This design was run with a modified .lib file in place of the original IHP SG13G2 PDK's. Gate delays, capacitances and power were changed (see the excerpt below), so these are not the results of the original IHP SG13G2. The PDK's .lef, .gds and wire RC files are unchanged.

--- config.mk ---
export PLATFORM = ihp-sg13g2
export DESIGN_NAME = d_reg_bank_flat
export DESIGN_NICKNAME = d
export VERILOG_FILES = /design/src/rtl/d_reg_pkg.sv /design/src/rtl/d_reg_bank_if.sv /design/src/rtl/d_reg_cell.sv /design/src/rtl/d_reg_bank.sv /design/src/flat_wrapper.sv
export SDC_FILE = /design/constraint.sdc
export NUM_CORES = 1
export LEC_CHECK = 0
export BUFFER_PORTS_ARGS = -buffer_cell sg13g2_buf_2
export CORE_ASPECT_RATIO = 0.9
export CORE_MARGIN = 25
export CORE_UTILIZATION = 52
export DETAILED_ROUTE_END_ITERATION = 6
export LIB_FILES = /design/modified/sg13g2_stdcell_typ_1p20V_25C.lib
export PLACE_DENSITY = 0.87
export SETUP_SLACK_MARGIN = 0.3
export SLEW_MARGIN = 20
export SYNTH_ARGS = -nofsm -noshare
export SYNTH_HDL_FRONTEND = slang
export SYNTH_SLANG_ARGS = --single-unit
--- constraint.sdc ---
create_clock -name clk -period 2.6 [get_ports clk]
set_input_delay 0.26 -clock clk [delete_from_list [all_inputs] [get_ports clk]]
set_output_delay 0.26 -clock clk [all_outputs]
set_load 0.02 [all_outputs]
--- src/rtl/d_reg_pkg.sv ---
// d_reg_pkg: mode encoding shared by the register bank, its cells and its interface.
package d_reg_pkg;
    typedef enum logic [1:0] {
        MODE_HOLD = 2'b00,
        MODE_LOAD = 2'b01,
        MODE_SHL  = 2'b10,
        MODE_SHR  = 2'b11
    } mode_t;
endpackage

--- src/rtl/d_reg_bank_if.sv ---
// d_reg_bank_if: data/control bundle of the register bank; parity exists only under REG_BANK_PARITY_EN.
interface d_reg_bank_if
    import d_reg_pkg::*;
#(
    parameter int WIDTH    = 8,
    parameter int CHANNELS = 4
);
    logic [CHANNELS-1:0]       en;
    mode_t                     mode;
    logic [CHANNELS-1:0]       ser_in;
    logic [CHANNELS*WIDTH-1:0] d;
    logic [CHANNELS*WIDTH-1:0] q;
    logic [CHANNELS*WIDTH-1:0] qbar;
    logic [CHANNELS-1:0]       changed;
`ifdef REG_BANK_PARITY_EN
    logic [CHANNELS-1:0]       parity;
    modport master (output en, mode, ser_in, d, input q, qbar, changed, parity);
    modport slave  (input en, mode, ser_in, d, output q, qbar, changed, parity);
`else
    modport master (output en, mode, ser_in, d, input q, qbar, changed);
    modport slave  (input en, mode, ser_in, d, output q, qbar, changed);
`endif
endinterface

--- src/rtl/d_reg_cell.sv ---
// d_reg_cell: one WIDTH-bit channel with load/shift next-state mux, change flag and
// an optional parity flop (REG_BANK_PARITY_EN).
module d_reg_cell
    import d_reg_pkg::*;
#(
    parameter int WIDTH = 8
) (
    input  logic             clk,
    input  logic             rst,
    input  logic             i_en,
    input  mode_t            i_mode,
    input  logic             i_ser,
    input  logic [WIDTH-1:0] i_d,
`ifdef REG_BANK_PARITY_EN
    output logic             o_parity,
`endif
    output logic [WIDTH-1:0] o_q,
    output logic             o_changed
);
    logic [WIDTH-1:0] r_q;
    logic             r_changed;
    logic [WIDTH-1:0] w_next;

    always_comb begin
        w_next = !i_en                ? r_q :
                 i_mode == MODE_LOAD  ? i_d :
                 i_mode == MODE_SHL   ? {r_q[WIDTH-2:0], i_ser} :
                 i_mode == MODE_SHR   ? {i_ser, r_q[WIDTH-1:1]} : r_q;
    end

    always_ff @(posedge clk) begin
        if (rst) begin
            r_q       <= '0;
            r_changed <= 1'b0;
        end else begin
            r_q       <= w_next;
            r_changed <= w_next != r_q;
        end
    end

`ifdef REG_BANK_PARITY_EN
    logic r_parity;
    always_ff @(posedge clk) begin
        if (rst) r_parity <= 1'b0;
        else     r_parity <= ^w_next;
    end
    assign o_parity = r_parity;
`endif

    assign o_q       = r_q;
    assign o_changed = r_changed;
endmodule

--- src/rtl/d_reg_bank.sv ---
// d_reg_bank: CHANNELS independent WIDTH-bit hold/load/shift registers with complementary
// outputs and change flags; parity output enabled by REG_BANK_PARITY_EN.
module d_reg_bank
    import d_reg_pkg::*;
#(
    parameter int WIDTH    = 8,
    parameter int CHANNELS = 4
) (
    input logic         clk,
    input logic         rst,
    d_reg_bank_if.slave bus
);
    logic [CHANNELS*WIDTH-1:0] w_q;
    logic [CHANNELS-1:0]       w_changed;
`ifdef REG_BANK_PARITY_EN
    logic [CHANNELS-1:0]       w_parity;
    assign bus.parity = w_parity;
`endif

    for (genvar i = 0; i < CHANNELS; i++) begin : g_ch
        d_reg_cell #(.WIDTH(WIDTH)) u_cell (
            .clk      (clk),
            .rst      (rst),
            .i_en     (bus.en[i]),
            .i_mode   (bus.mode),
            .i_ser    (bus.ser_in[i]),
            .i_d      (bus.d[i*WIDTH +: WIDTH]),
`ifdef REG_BANK_PARITY_EN
            .o_parity (w_parity[i]),
`endif
            .o_q      (w_q[i*WIDTH +: WIDTH]),
            .o_changed(w_changed[i])
        );
    end

    assign bus.q       = w_q;
    assign bus.qbar    = ~w_q;
    assign bus.changed = w_changed;
endmodule

--- src/flat_wrapper.sv ---
// flat-port wrapper written by rule: the top's interface ports become plain ports
module d_reg_bank_flat import d_reg_pkg::*;
#(
    parameter int WIDTH    = 8,
    parameter int CHANNELS = 4
)
  (clk, rst, bus_en, bus_mode, bus_ser_in, bus_d, bus_q, bus_qbar, bus_changed);
  d_reg_bank_if #(.WIDTH(WIDTH), .CHANNELS(CHANNELS)) bus_i ();
  input logic clk;
  input logic rst;
  input wire logic [$bits(bus_i.en)-1:0] bus_en;
  input wire logic [$bits(bus_i.mode)-1:0] bus_mode;
  input wire logic [$bits(bus_i.ser_in)-1:0] bus_ser_in;
  input wire logic [$bits(bus_i.d)-1:0] bus_d;
  output wire logic [$bits(bus_i.q)-1:0] bus_q;
  output wire logic [$bits(bus_i.qbar)-1:0] bus_qbar;
  output wire logic [$bits(bus_i.changed)-1:0] bus_changed;
  assign bus_i.en = bus_en;
  assign bus_i.mode = bus_mode;
  assign bus_i.ser_in = bus_ser_in;
  assign bus_i.d = bus_d;
  assign bus_q = bus_i.q;
  assign bus_qbar = bus_i.qbar;
  assign bus_changed = bus_i.changed;
  d_reg_bank #(.WIDTH(WIDTH), .CHANNELS(CHANNELS)) u_core (.clk(clk), .rst(rst), .bus(bus_i));
endmodule
--- ihp-sg13g2_excerpts/config.mk ---
# From ihp-sg13g2/config.mk (excerpt)
# A value set with ?= is a default, which the design's own settings replace.
export DONT_USE_CELLS += \
sg13g2_lgcp_1 \
sg13g2_sighold \
sg13g2_slgcp_1 \
sg13g2_dfrbp_2
export IO_PLACER_V ?= Metal2
export IO_PLACER_H ?= Metal3
export CORE_MARGIN ?= 17.5
export PLACE_DENSITY ?= 0.65
export MIN_ROUTING_LAYER    ?= Metal2
export MAX_ROUTING_LAYER    ?= Metal5
--- ihp-sg13g2_excerpts/tech.lef ---
# From ihp-sg13g2/lef/sg13g2_tech.lef (excerpt)
LAYER Metal1
  TYPE ROUTING ;
  DIRECTION HORIZONTAL ;
  PITCH 0.42 ;
  WIDTH 0.16 ;
END Metal1
LAYER Metal2
  TYPE ROUTING ;
  DIRECTION VERTICAL ;
  PITCH 0.48 ;
  WIDTH 0.20 ;
END Metal2
LAYER Metal3
  TYPE ROUTING ;
  DIRECTION HORIZONTAL ;
  PITCH 0.42 ;
  WIDTH 0.20 ;
END Metal3
LAYER Metal4
  TYPE ROUTING ;
  DIRECTION VERTICAL ;
  PITCH 0.48 ;
  WIDTH 0.20 ;
END Metal4
LAYER Metal5
  TYPE ROUTING ;
  DIRECTION HORIZONTAL ;
  PITCH 0.42 ;
  WIDTH 0.20 ;
END Metal5
# From ihp-sg13g2/lef/sg13g2_stdcell.lef (excerpt)
SITE CoreSite
  CLASS CORE ;
  SIZE 0.48 BY 3.78 ;
END CoreSite
--- ihp-sg13g2_excerpts/setRC.tcl ---
# From ihp-sg13g2/setRC.tcl (excerpt)
# Resistance in kohm and capacitance in pF, per um of wire. Final timing uses extracted values instead.
set_layer_rc -layer Metal2 -resistance 2.53519E-03 -capacitance 1.69121E-04
set_layer_rc -layer Metal3 -resistance 1.54329E-03 -capacitance 1.82832E-04
set_layer_rc -layer Metal4 -resistance 6.31424E-04 -capacitance 1.66454E-04
set_layer_rc -layer Metal5 -resistance 6.84051E-04 -capacitance 8.57431E-05
set_wire_rc -signal -resistance 2.07259E-03 -capacitance 1.73072E-04
set_wire_rc -clock -resistance 2.48603E-03 -capacitance 1.44812E-04
--- ihp-sg13g2_excerpts/modified/cells.lib ---
/* Modified .lib (not the original IHP SG13G2 values) */
/* Excerpt of the modified library that the flow read. It holds, for a selection of cell families,
   the type with the most total area after synthesis (run 1). It also covers part of the worst setup
   path after synthesis (run 1). Delay tables are given for some arcs of that path, cut to the rows
   and columns near its slews and loads. Where several tables fit an arc's edges, the slowest sets
   its delay; tables that set no delay on this path are left out. The other tables are samples, cut
   to their first index points. Other cells, attributes and tables are omitted. */
/* /design/modified/sg13g2_stdcell_typ_1p20V_25C.lib (modified) */
library (sg13g2_stdcell_typ_1p20V_25C) {
  delay_model : table_lookup;
  capacitive_load_unit (1,pf);
  leakage_power_unit : "1pW";
  time_unit : "1ns";
  voltage_unit : "1V";
  input_threshold_pct_fall : 50;
  input_threshold_pct_rise : 50;
  nom_voltage : 1.2;
  output_threshold_pct_fall : 50;
  output_threshold_pct_rise : 50;
  slew_lower_threshold_pct_fall : 20;
  slew_lower_threshold_pct_rise : 20;
  slew_upper_threshold_pct_fall : 80;
  slew_upper_threshold_pct_rise : 80;
  power_lut_template (POWER_7x7ds1) {
    variable_1 : input_transition_time;
    variable_2 : total_output_net_capacitance;
  }
  lu_table_template (TIMING_DELAY_7x7ds1) {
    variable_1 : input_net_transition;
    variable_2 : total_output_net_capacitance;
  }
  power_lut_template (passive_POWER_7x1ds1) {
    variable_1 : input_transition_time;
  }
  cell (sg13g2_a21o_1) {
    area : 12.7008;
    pin (X) {
      direction : "output";
      function : "((A1*A2)+B1)";
      timing () {
        related_pin : "A2";
        timing_sense : positive_unate;
        timing_type : combinational;
        when : "!B1";
        cell_fall (TIMING_DELAY_7x7ds1) {
          index_1 ("0.0186, 0.0966, 0.174");
          index_2 ("0.001, 0.0234, 0.039");
          values ( \
            "0.111614, 0.183187, 0.223346", \
            "0.146302, 0.218606, 0.258697", \
            "0.170444, 0.244274, 0.284695" \
          );
        }
      }
    }
    pin (A1) {
      direction : "input";
      capacitance : 0.00285346;
    }
    pin (A2) {
      direction : "input";
      capacitance : 0.00294771;
    }
    pin (B1) {
      direction : "input";
      capacitance : 0.00276321;
    }
  }
  cell (sg13g2_a21oi_1) {
    area : 9.072;
    cell_leakage_power : 249.56;
    pin (Y) {
      direction : "output";
      function : "!((A1*A2)+B1)";
      internal_power () {
        related_pin : "B1";
        rise_power (POWER_7x7ds1) {
          index_1 ("0.0186, 0.0966, 0.174");
          index_2 ("0.001, 0.0234");
          values ( \
            "0.00244731, 0.00293559", \
            "0.00238244, 0.00266401", \
            "0.00255049, 0.00258047" \
          );
        }
      }
    }
    pin (A1) {
      direction : "input";
      capacitance : 0.00316462;
    }
    pin (A2) {
      direction : "input";
      capacitance : 0.00320196;
    }
    pin (B1) {
      direction : "input";
      capacitance : 0.0030222;
    }
  }
  cell (sg13g2_a22oi_1) {
    area : 10.8486;
    pin (Y) {
      direction : "output";
      function : "!((A1*A2)+(B1*B2))";
      timing () {
        related_pin : "A2";
        timing_sense : negative_unate;
        timing_type : combinational;
        when : "(A1 * B1)";
        cell_rise (TIMING_DELAY_7x7ds1) {
          index_1 ("0.0186, 0.0966");
          index_2 ("0.001, 0.0234");
          values ( \
            "0.0681445, 0.213309", \
            "0.101495, 0.250806" \
          );
        }
      }
    }
    pin (A1) {
      direction : "input";
      capacitance : 0.00325879;
    }
    pin (A2) {
      direction : "input";
      capacitance : 0.00325047;
    }
    pin (B1) {
      direction : "input";
      capacitance : 0.00318976;
    }
    pin (B2) {
      direction : "input";
      capacitance : 0.00316616;
    }
  }
  cell (sg13g2_and2_1) {
    area : 9.072;
    cell_leakage_power : 306.87;
    pin (X) {
      direction : "output";
      function : "(A*B)";
    }
    pin (A) {
      direction : "input";
      capacitance : 0.00185607;
    }
    pin (B) {
      direction : "input";
      capacitance : 0.00185137;
    }
  }
  cell (sg13g2_and4_1) {
    area : 14.5152;
    pin (X) {
      direction : "output";
      function : "(A*B*C*D)";
      timing () {
        related_pin : "C";
        timing_sense : positive_unate;
        timing_type : combinational;
        cell_rise (TIMING_DELAY_7x7ds1) {
          index_1 ("0.0186, 0.0966");
          index_2 ("0.001, 0.0234");
          values ( \
            "0.162812, 0.26267", \
            "0.196782, 0.296987" \
          );
        }
      }
    }
    pin (A) {
      direction : "input";
      capacitance : 0.00172993;
    }
    pin (B) {
      direction : "input";
      capacitance : 0.00182193;
    }
    pin (C) {
      direction : "input";
      capacitance : 0.00181857;
    }
    pin (D) {
      direction : "input";
      capacitance : 0.00182438;
    }
  }
  cell (sg13g2_buf_4) {
    area : 14.5152;
    pin (X) {
      direction : "output";
      function : "A";
      timing () {
        related_pin : "A";
        timing_sense : positive_unate;
        timing_type : combinational;
        cell_rise (TIMING_DELAY_7x7ds1) {
          index_1 ("0.0966, 0.174");
          index_2 ("0.001, 0.0936");
          values ( \
            "0.160964, 0.270776", \
            "0.203159, 0.316508" \
          );
        }
      }
    }
    pin (A) {
      direction : "input";
      capacitance : 0.00303576;
    }
  }
  cell (sg13g2_buf_8) {
    area : 23.5872;
    cell_leakage_power : 1108.3;
    pin (X) {
      direction : "output";
      function : "A";
    }
    pin (A) {
      direction : "input";
      capacitance : 0.00702394;
    }
  }
  cell (sg13g2_dfrbpq_1) {
    area : 48.9888;
    cell_leakage_power : 576.883;
    pin (Q) {
      direction : "output";
      function : "IQ";
      timing () {
        related_pin : "CLK";
        timing_sense : non_unate;
        timing_type : rising_edge;
        cell_rise (TIMING_DELAY_7x7ds1) {
          index_1 ("0.0186, 0.0966");
          index_2 ("0.001, 0.0234");
          values ( \
            "0.221963, 0.31461", \
            "0.275314, 0.368777" \
          );
        }
      }
    }
    pin (CLK) {
      direction : "input";
      capacitance : 0.00224344;
      internal_power () {
        rise_power (passive_POWER_7x1ds1) {
          index_1 ("0.0186, 0.0966, 0.174");
          values ( \
            "0.0163493, 0.0157775, 0.0158166" \
          );
        }
      }
    }
    pin (D) {
      direction : "input";
      capacitance : 0.00114989;
    }
    pin (RESET_B) {
      direction : "input";
      capacitance : 0.00412019;
    }
    ff (IQ,IQN) {
      clear : "RESET_B'";
      clocked_on : "CLK";
      next_state : "D";
    }
  }
  cell (sg13g2_inv_1) {
    area : 5.4432;
    cell_leakage_power : 126.636;
    pin (Y) {
      direction : "output";
      function : "!(A)";
      timing () {
        related_pin : "A";
        timing_sense : negative_unate;
        timing_type : combinational;
        cell_fall (TIMING_DELAY_7x7ds1) {
          index_1 ("0.0186, 0.0966");
          index_2 ("0.0234, 0.039");
          values ( \
            "0.061326, 0.0906168", \
            "0.100172, 0.13216" \
          );
        }
      }
    }
    pin (A) {
      direction : "input";
      capacitance : 0.00301082;
    }
  }
  cell (sg13g2_mux2_2) {
    area : 19.9584;
    pin (X) {
      direction : "output";
      function : "(!S*A0)+(S*A1)";
      timing () {
        related_pin : "A0";
        timing_sense : positive_unate;
        timing_type : combinational;
        cell_fall (TIMING_DELAY_7x7ds1) {
          index_1 ("0.0186, 0.0966, 0.174");
          index_2 ("0.001, 0.0468, 0.078");
          values ( \
            "0.153721, 0.269358, 0.320646", \
            "0.197277, 0.313214, 0.365029", \
            "0.233483, 0.352183, 0.403925" \
          );
        }
      }
    }
    pin (A0) {
      direction : "input";
      capacitance : 0.00268892;
    }
    pin (A1) {
      direction : "input";
      capacitance : 0.00278901;
    }
    pin (S) {
      direction : "input";
      capacitance : 0.00489091;
    }
  }
  cell (sg13g2_mux4_1) {
    area : 38.1024;
    cell_leakage_power : 562.62;
    pin (X) {
      direction : "output";
      function : "(A0*(!S0*!S1))+(A1*(S0*!S1))+(A2*(!S0*S1))+(A3*(S0*S1))";
    }
    pin (A0) {
      direction : "input";
      capacitance : 0.00269893;
    }
    pin (A1) {
      direction : "input";
      capacitance : 0.00267695;
    }
    pin (A2) {
      direction : "input";
      capacitance : 0.00269762;
    }
    pin (A3) {
      direction : "input";
      capacitance : 0.00275753;
    }
    pin (S0) {
      direction : "input";
      capacitance : 0.00800132;
    }
    pin (S1) {
      direction : "input";
      capacitance : 0.00486751;
    }
  }
  cell (sg13g2_nand2_1) {
    area : 7.2576;
    cell_leakage_power : 112.931;
    pin (Y) {
      direction : "output";
      function : "!(A*B)";
      timing () {
        related_pin : "A";
        timing_sense : negative_unate;
        timing_type : combinational;
        cell_rise (TIMING_DELAY_7x7ds1) {
          index_1 ("0.0186, 0.0966, 0.174");
          index_2 ("0.001, 0.0234, 0.039");
          values ( \
            "0.0174929, 0.0668824, 0.100174", \
            "0.0336533, 0.099725, 0.134204", \
            "0.0417181, 0.125747, 0.164344" \
          );
        }
      }
    }
    pin (A) {
      direction : "input";
      capacitance : 0.00216445;
    }
    pin (B) {
      direction : "input";
      capacitance : 0.00223359;
    }
  }
  cell (sg13g2_nor2_1) {
    area : 7.2576;
    cell_leakage_power : 165.847;
    pin (Y) {
      direction : "output";
      function : "!(A+B)";
      timing () {
        related_pin : "A";
        timing_sense : negative_unate;
        timing_type : combinational;
        cell_rise (TIMING_DELAY_7x7ds1) {
          index_1 ("0.0186, 0.0966");
          index_2 ("0.001, 0.0234");
          values ( \
            "0.0356557, 0.146979", \
            "0.055769, 0.173434" \
          );
        }
      }
      internal_power () {
        related_pin : "B";
        rise_power (POWER_7x7ds1) {
          index_1 ("0.0186, 0.0966");
          index_2 ("0.001, 0.0234");
          values ( \
            "0.0037573, 0.00446007", \
            "0.00361699, 0.00403401" \
          );
        }
      }
    }
    pin (A) {
      direction : "input";
      capacitance : 0.00322312;
    }
    pin (B) {
      direction : "input";
      capacitance : 0.0030942;
    }
  }
  cell (sg13g2_o21ai_1) {
    area : 9.072;
    cell_leakage_power : 207.69;
    pin (Y) {
      direction : "output";
      function : "!((A1+A2)*B1)";
      timing () {
        related_pin : "A1";
        timing_sense : negative_unate;
        timing_type : combinational;
        cell_rise (TIMING_DELAY_7x7ds1) {
          index_1 ("0.0186, 0.0966");
          index_2 ("0.001, 0.0234, 0.039");
          values ( \
            "0.0761993, 0.254935, 0.377322", \
            "0.108697, 0.291876, 0.414586" \
          );
        }
      }
    }
    pin (A1) {
      direction : "input";
      capacitance : 0.0034727;
    }
    pin (A2) {
      direction : "input";
      capacitance : 0.00344082;
    }
    pin (B1) {
      direction : "input";
      capacitance : 0.00330592;
    }
  }
  cell (sg13g2_or2_1) {
    area : 9.072;
    cell_leakage_power : 129.831;
    pin (X) {
      direction : "output";
      function : "(A+B)";
      timing () {
        related_pin : "A";
        timing_sense : positive_unate;
        timing_type : combinational;
        cell_rise (TIMING_DELAY_7x7ds1) {
          index_1 ("0.0186, 0.0966, 0.174");
          index_2 ("0.001, 0.0234");
          values ( \
            "0.054112, 0.117447", \
            "0.0897892, 0.153627", \
            "0.112797, 0.177469" \
          );
        }
      }
    }
    pin (A) {
      direction : "input";
      capacitance : 0.00190094;
    }
    pin (B) {
      direction : "input";
      capacitance : 0.00176878;
    }
  }
  cell (sg13g2_tiehi) {
    area : 7.2576;
    cell_leakage_power : 76.0666;
    pin (L_HI) {
      direction : "output";
      function : "1";
    }
  }
  cell (sg13g2_xnor2_1) {
    area : 14.5152;
    cell_leakage_power : 315.523;
    pin (Y) {
      direction : "output";
      function : "!(A^B)";
      timing () {
        related_pin : "A";
        timing_sense : non_unate;
        timing_type : combinational;
        cell_rise (TIMING_DELAY_7x7ds1) {
          index_1 ("0.0186, 0.0966");
          index_2 ("0.001, 0.0234");
          values ( \
            "0.0538521, 0.184551", \
            "0.0811184, 0.216397" \
          );
        }
      }
    }
    pin (A) {
      direction : "input";
      capacitance : 0.00494718;
    }
    pin (B) {
      direction : "input";
      capacitance : 0.00447771;
    }
  }
}
The following results are with the modified .lib, not the original.
### The excerpt's cells in the synthesized netlist (run 1)

Instances and area
* dfrbpq_1: count 36, total area 1763.6 um^2
* nor2_1: count 68, total area 493.5 um^2
* a21oi_1: count 44, total area 399.2 um^2
* o21ai_1: count 44, total area 399.2 um^2
* mux4_1: count 10, total area 381.0 um^2
* buf_8: count 12, total area 283.0 um^2
* inv_1: count 44, total area 239.5 um^2
* nand2_1: count 31, total area 225.0 um^2
* a22oi_1: count 19, total area 206.1 um^2
* mux2_2: count 6, total area 119.8 um^2
* buf_4: count 8, total area 116.1 um^2
* xnor2_1: count 8, total area 116.1 um^2
* and2_1: count 10, total area 90.7 um^2
* a21o_1: count 5, total area 63.5 um^2
* and4_1: count 4, total area 58.1 um^2
* or2_1: count 2, total area 18.1 um^2
* tiehi: count 1, total area 7.3 um^2
* other types (22): count 134, total area 1663.8 um^2
* total: count 486, total area 6643.6 um^2

### Worst setup path after synthesis (run 1), arc by arc

No wires, ideal clock.

* kind: reg2reg
* launch clock arrival: 0.0000 ns

Arcs
* dfrbpq_1: pins CLK to Q, edge in and out rise to rise, slew at the input 0.0000 ns, fanout 2, load capacitance 0.0232 pF, cell delay 0.3007 ns, output arrival 0.3007 ns
* buf_4: pins A to X, edge in and out rise to rise, slew at the input 0.1452 ns, fanout 6, load capacitance 0.0221 pF, cell delay 0.2129 ns, output arrival 0.5136 ns
* inv_1: pins A to Y, edge in and out rise to fall, slew at the input 0.0635 ns, fanout 4, load capacitance 0.0292 pF, cell delay 0.0951 ns, output arrival 0.6088 ns
* mux2_2: pins A0 to X, edge in and out fall to fall, slew at the input 0.0844 ns, fanout 3, load capacitance 0.0094 pF, cell delay 0.2116 ns, output arrival 0.8204 ns
* a21o_1: pins A2 to X, edge in and out fall to fall, slew at the input 0.0626 ns, fanout 1, load capacitance 0.0032 pF, cell delay 0.1382 ns, output arrival 0.9586 ns
* a22oi_1: pins A2 to Y, edge in and out fall to rise, slew at the input 0.0316 ns, fanout 1, load capacitance 0.0018 pF, cell delay 0.0792 ns, output arrival 1.0378 ns
* and4_1: pins C to X, edge in and out rise to rise, slew at the input 0.0671 ns, fanout 1, load capacitance 0.0060 pF, cell delay 0.2065 ns, output arrival 1.2443 ns
* a21oi_2: pins A1 to Y, edge in and out rise to fall, slew at the input 0.0616 ns, fanout 1, load capacitance 0.0012 pF, cell delay 0.0574 ns, output arrival 1.3017 ns

* arrival: 1.3017 ns
* required time: 2.4249 ns
* path slack: 1.1232 ns

The following results are with the modified .lib, not the original.
==> results of run 1 <==
-- path summary, 6_finish.rpt --
path	startpoint	slack, ns	cells after the start	endpoint
worst max-delay path	bus_mode[1]	0.94	8	u_core.g_ch[2].u_cell.o_changed
worst min-delay path	rst	0.13	2	u_core.g_ch[2].u_cell.o_q[1]
worst max register to register	u_core.g_ch[2].u_cell.o_q[3]	1.06	6	u_core.g_ch[2].u_cell.o_changed
worst min register to register	u_core.g_ch[1].u_cell.o_q[0]	0.46	2	u_core.g_ch[1].u_cell.o_q[0]
-- placed cells by master, fill, tap and decap left out, types with 2 or more instances in the layout --
master | synthesis | routed
a21o_1 | 5 | 5
a21oi_1 | 44 | 44
a221oi_1 | 13 | 13
a22oi_1 | 19 | 19
and2_1 | 10 | 10
and4_1 | 4 | 4
buf_1 | 25 | 41
buf_2 | 7 | 117
buf_4 | 8 | 9
dfrbpq_1 | 36 | 36
inv_1 | 44 | 44
inv_2 | 2 | 2
mux2_1 | 17 | 17
mux2_2 | 6 | 6
mux4_1 | 10 | 10
nand2_1 | 31 | 31
nand2b_1 | 16 | 16
nand3_1 | 7 | 7
nand4_1 | 5 | 5
nor2_1 | 68 | 68
nor2b_1 | 7 | 7
nor3_1 | 12 | 12
nor4_1 | 2 | 2
o21ai_1 | 44 | 44
or2_1 | 2 | 2
tiehi | 1 | 36
xnor2_1 | 8 | 8
xor2_1 | 7 | 7
-- synth_stat cells (all sizes together), types with 10 or more instances --
cell type	number	share of area, %
mux4	10	5.7
o21ai	44	6.0
nand2	32	3.6
a221oi	13	2.8
dfrbpq	36	27
nor2	69	7.6
and2	10	1.4
nand2b	16	2.2
a22oi	19	3.1
buf	57	13
mux2	23	6.4
a21oi	45	6.2
inv	47	4.1
nor3	12	1.6
-- through the flow --
step	hold slack, ns	utilization [%]
final	0.129	62.1
after global routing	0.0889	62.1
after CTS	0.102	62.1
after detailed placement	0.437	60.7
after global placement	0.425	60.7
after floorplan	0.455	-
-- final cells by class --
cell class / instances / area share [%]
Tie cell: 36 / 3.48
Clock buffer: 13 / 2.22
Timing Repair Buffer: 154 / 17.6
Multi-Input combinational cell: 345 / 49.6
Sequential cell: 36 / 23.5
Inverter: 47 / 3.62
-- flip-flops by register name, summed over array words and instances, names as in the netlist --
register	cells
u_core.g_ch.u_cell.o_changed	4
u_core.g_ch.u_cell.o_q	32
-- power groups by stage --
stage | Combinational (mW) | Clock, mW | Sequential, mW
after global routing | 0.467 | 0.383 | 1.19
after global placement | 0.420 | 0 | 1.20
final | 0.433 | 0.347 | 1.19
after detailed placement | 0.428 | 0 | 1.21
after floorplan | 0.338 | 0 | 1.20
after CTS | 0.430 | 0.356 | 1.19
-- critical path, stage by stage --
cell     delay [ns]
buf_2          0.19
buf_1          0.26
buf_1          0.27
buf_1          0.32
o21ai_1        0.14
a22oi_1        0.11
and4_1         0.23
a21oi_2        0.07
-- logic make-up (layout without fill, tap and decap cells) --
| logic type | after synthesis | count (layout) | synth area share [%] |
|---|---|---|---|
| and+or+nand+nor | 171 | 171 | 21.5 |
| AOI/OAI and AO/OA | 126 | 126 | 19.1 |
| other | 1 | 36 | 0.109 |
| DFF | 36 | 36 | 26.5 |
| muxes | 33 | 33 | 12.2 |
| buffers and inverters | 104 | 214 | 17.2 |
| xor gates and xnor gates | 15 | 15 | 3.28 |
-- routing by layer --
metal | track usage (%) | wire length, um | vias up
Metal5 | 0 | 2 | -
Metal4 | 0.121 | 768 | 2
Metal1 | - | - | 1932
Metal3 | 13.6 | 7740 | 169
Metal2 | 21.0 | 8120 | 1744
==> impl_metrics.tcl, run 1 <==
set metrics [dict create \
    route.detailed.wl_per_inst_um 26.4 \
    grt_util_all_layers_pct 8.45 \
    top_level_ports 112 \
    fin_nets 673 \
    netlist_instances 486 \
    critical_path.max_fanout 8 \
    placed_cell_area_um2 7350 \
    final.setup.worst_slack_ns 0.939 \
    pins_over_their_fanout_limit 0 \
    total_switching_power_uw 363 \
    antenna_violations_before_repair 0 \
    drtAntennaViolNets 0 \
    core.rowCount 27 \
    nFillCells 696 \
    post_layout_nonfiller_instances 631 \
    grt_max_degree 9 \
    worst_slew_pin_slew_ns 0.326 \
    maximum_capacitance_violations 0 \
    post_cts_resized 0 \
    insertion_delay_ns 0.35 \
    synth.avg_cell_area_um2 13.7 \
    vdd_ir_drop_max_mv 4.41 \
    post-dp-hpwl_mm 13.7 \
    maxClockFrequency_mhz 602 \
    clock_tree.buffer_depth 2 \
    setup-tns-final_ns 0 \
    cellInternalPower_mw 1.60 \
    core_region_area_um2 12100 \
    postSynthRegisterBits 36 \
    final_hold_viol_count 0 \
    yosysUniqueCellTypes 39 \
    first_global_vias 3774 \
    total_power_mw 1.97 \
    fp.dieH_um 157 \
    wl_mm 16.6 \
    pre_cts_slack_ns 0.617 \
    regArea_um2 1760 \
    number_of_clock_buffers_inserted_by_tritoncts 9 \
    drtPass1Iterations 4 \
    finalClockSkew_ns 0.0108 \
    seq_power_share_pct 60.4 \
    critPathRequiredTime_ns 2.78 \
    tritoncts_clock_tree "built" \
    final.period_utilization_pct 63.9 \
    grt_setup_unrepaired "false" \
    synth-seq-area-share_pct 26.5 \
    area_delta_synth_final_pct 13.1 \
    power.share.switching_pct 18.4 \
    cts_root_buffer_type "buf_4" \
    final-max-slew-violation-count 0 \
    buffer_ports.inserted 111 \
    hold_path_class "in2reg" \
    fp.dieArea_um2 26600 \
    clkTransAtPathRegs_ns 0.06 \
    cts_htree_levels 3 \
    final_critical_path_required_period_ns 1.66 \
    drc_violations_left 0 \
    power.clock.fraction_pct 17.6 \
    gp_congestion 0.565 \
    postCtsSetupRepairBufs 0 \
    endpoint_kind "flip-flop" \
    postCtsHoldBufs 0 \
    finalInstanceArea_um2 7520 \
    arrival_time_at_the_worst_endpoint_ns 1.84 \
    pwr_density_cell_nw_per_um2 262 \
    cts.sinks 36 \
    initial_core_util_pct 54.9 \
    detailroute.via_count 3847 \
    numPlacedInstances 618 \
    synth_ff_type "dfrbpq_1" \
    multiInputGateArea_um2 3730 \
    p_leak_nw 442 \
    worst_slew_margin_rel_pct 87.0 \
    grt_first_pass_wirelength_mm 25.6 \
    detail_route.vias_per_cell 6.10 \
    tap-cell-count 0 \
    insertedDiodeCount 0 \
    worst-setup-path-type "in2reg" \
    ys.warnings.count 1 \
    drt-initial-drc-count 442 \
    floorplan_die_width_um 169 \
    setup_viol_count_final 0 \
    kind_of_start_point_of_the_critical_path "input pin" \
    power.share.combinational_pct 22.0 \
    grt_overflow 0 \
    status "finished clean" \
    synth_area_um2 6640 \
    final_layout_size_suffix_gt1_share_pct 22.2 \
]
No activity file was read; power rests on OpenSTA's default activity.
==> inputs of run 2 (changes only) <==
ABC_AREA = 1   (was unset)
CORE_UTILIZATION = 50   (was 52)
clock period = 1.4 ns   (was 2.6 ns; I/O delays follow)
The following results are with the modified .lib, not the original.
==> impl_metrics.tcl, run 2 <==
set metrics [dict create \
    grt_overflow 0 \
    maximum_capacitance_violations 0 \
    total_power_mw 3.63 \
    pins_over_their_fanout_limit 0 \
    insertedDiodeCount 0 \
    grt_setup_unrepaired "true" \
    maxClockFrequency_mhz 959 \
    gp_congestion 0.546 \
    power.share.combinational_pct 21.1 \
    drtPass1Iterations 4 \
    netlist.area_leader.share_pct 33.5 \
    tap-cell-count 0 \
    fp.dieH_um 160 \
    top_level_ports 112 \
    cts_htree_levels 3 \
    yosysUniqueCellTypes 21 \
    pwr_density_cell_nw_per_um2 453 \
    critPathSlowestCell "dfrbpq_2" \
    clkTransAtPathRegs_ns 0.06 \
    setup_viol_count_final 0 \
    synth_ff_type "dfrbpq_1" \
    critical_path.max_fanout 5 \
    drc_violations_left 0 \
    commonest_cells_after_routing_fill_and_taps_aside "312 x nand2_1, 115 x buf_2, 114 x inv_1" \
    core.rowCount 28 \
    grt_first_pass_wirelength_mm 25.1 \
    wl_mm 16.1 \
    route.metal3.wl_mm 6.90 \
    vdd_ir_drop_max_mv 17.0 \
    detail_route.vias_per_cell 4.99 \
    core_region_area_um2 12900 \
    grt_max_degree 9 \
    kind_of_start_point_of_the_critical_path "flip-flop" \
    total_switching_power_uw 638 \
    area_delta_synth_final_pct 18.6 \
    worst_slew_pin_slew_ns 0.273 \
    buffer_ports.inserted 111 \
    crit_path_start "u_core.g_ch[1].u_cell.o_q[4]" \
    critPathRequiredTime_ns 1.58 \
    final-max-slew-violation-count 0 \
    power.clock.fraction_pct 17.6 \
    number_of_clock_buffers_inserted_by_tritoncts 9 \
    setup-tns-final_ns 0 \
    post-dp-hpwl_mm 13.3 \
    synth_compound_gate_area_share_pct 1.75 \
    fin_nets 864 \
    status "finished clean" \
    worst-setup-path-type "reg2reg" \
    ys.warnings.count 1 \
    route.detailed.wl_per_inst_um 19.6 \
    synth_area_leader_cell "nand2_1" \
    finalClockSkew_ns 0.00677 \
    tritoncts_clock_tree "built" \
    worst_slew_margin_rel_pct 89.1 \
    insertion_delay_ns 0.33 \
    routed-wl-metal4_um 701 \
    floorplan_die_width_um 173 \
    endpoint_kind "flip-flop" \
    finalHoldWorstSlack_ns 0.106 \
    yosys-mux-area-fraction_pct 0 \
    area_fraction_in_and_or_nand_and_nor_cells_after_synthesis_pct 53.5 \
    stage_delay_of_the_slowest_cell_on_the_critical_path_ns 0.30 \
    synth_common_cells "312 x nand2_1, 114 x inv_1, 53 x nand3_1" \
    synth_comb_area_leader "simple AND/OR/NAND/NOR gates" \
    hold_path_class "in2reg" \
    final.period_utilization_pct 74.5 \
    seq_power_share_pct 61.3 \
    synthTopCellsByArea "nand2_1 34%, dfrbpq_1 26%, inv_1 9.2%" \
    detail_route.wirelength.metal2_mm 8.49 \
    layout.cells.most_common "nand2_1" \
    cellInternalPower_mw 2.99 \
    detailroute.via_count 4099 \
    postSynthRegisterBits 36 \
    antenna_violations_before_repair 0 \
    drtAntennaViolNets 0 \
    top_routing_layer_used "Metal4" \
    pre_cts_slack_ns 0.0798 \
    yosysMostFrequentCell "nand2_1" \
    synth-seq-area-share_pct 26.1 \
    synth.avg_cell_area_um2 10.2 \
    crit-reg2reg-launch "u_core.g_ch[1].u_cell.o_q[4]" \
    final_layout_size_suffix_gt1_share_pct 23.1 \
    netlist_instances 660 \
    cts.sinks 36 \
    timing.critical_path.mode_cell "nand3_1" \
    largest_reg_flops 32 \
    final.setup.worst_slack_ns 0.357 \
    drt-initial-drc-count 279 \
    p_leak_nw 463 \
    first_global_vias 3998 \
    fp.dieArea_um2 27600 \
    power.share.switching_pct 17.6 \
    arrival_time_at_the_worst_endpoint_ns 1.22 \
    cts_root_buffer_type "buf_4" \
    list_of_cells_traversed_by_the_critical_path "buf_1 > nand2_1 > nand2_2 > inv_1 > nand3_1 > nand3_1 > nand2_2 > nor2_2 > nand3_1 > nor2_2 > nor2_1" \
    initial_core_util_pct 52.3 \
    yosys.area_share.xor_xnor_pct 0 \
    clock_tree.buffer_depth 2 \
    grt_util_all_layers_pct 7.83 \
    final_critical_path_required_period_ns 1.04 \
    final_hold_viol_count 0 \
    min-delay-start "bus_en[0]" \
    synth_area_um2 6760 \
]
## run 2: changes by cell type in the layout (fill, tap and decap cells not counted), sizes merged, moves of 11 or more
cell and delta:
nor3 -12, mux2 -23, a22oi -19, a221oi -13
nand2b +23, a21oi -45, nand2 +302, o21ai -31
nor2 -58, nand3b +11, nand3 +46, inv +71
## run 2: cell type report
| type | count | area [um^2] |
|---|---|---|
| clock buffer | 13 | 167 |
| fill | 761 | 4890 |
| inverter | 118 | 664 |
| multi-input combinational | 464 | 3730 |
| sequential | 36 | 1820 |
| tie | 36 | 261 |
| timing repair buffer | 155 | 1370 |
## run 2: through the flow
step / utilization [%] / area, um^2 / cells
final: 62.1 / 8010 / 822
after global placement: 59.6 / 7690 / 801
after global routing: 62.1 / 8010 / 822
after detailed placement: 59.6 / 7690 / 801
after CTS: 61.1 / 7880 / 815
after floorplan: - / 7010 / 695
## run 2: metal layers
metal	vias up	track usage, %
Metal5	-	0
Metal4	0	0
Metal3	132	12.1
Metal2	1736	19.9
Metal1	2231	-
## run 2: power groups by stage
stage | logic (mW) | clock network [mW] | registers, mW
6_report | 0.767 | 0.638 | 2.23
5_1_grt | 0.845 | 0.704 | 2.23
4_1_cts | 0.754 | 0.654 | 2.21
3_5_place_dp | 0.747 | 0 | 2.24
3_3_place_gp | 0.731 | 0 | 2.24
2_1_floorplan | 0.549 | 0 | 2.24
## run 2: timing repair
item | 4_1_cts | 5_1_grt
setup buffers | 0 | 7
hold endpoints to repair | 1 | 0
setup endpoints to repair | 4 | 60
resized for setup | 4 | 30
gates cloned | 0 | 0
hold buffers | 1 | 0
pin swaps | 0 | 0
## run 2: final timing paths
check	end	slack (ns)	depth (start not counted)
min	u_core.g_ch[0].u_cell.o_q[3]	0.11	5
max reg2reg	u_core.g_ch[1].u_cell.o_changed	0.36	11
max	u_core.g_ch[1].u_cell.o_changed	0.36	11
min reg2reg	u_core.g_ch[0].u_cell.o_q[3]	0.47	4
## run 2: worst max-delay path: cells and delay by family, from the launching register on
| family | cells | cell delay, ns |
|---|---|---|
| flops | 1 | 0.30 |
| buf+inv | 2 | 0.16 |
| simple gates | 9 | 0.43 |
## run 2: cell families after synthesis
| logic type | after synthesis |
|---|---|
| other | 1 |
| and+or+nand+nor | 451 |
| buffers and inverters | 159 |
| DFF | 36 |
| AOI/OAI and AO/OA | 13 |
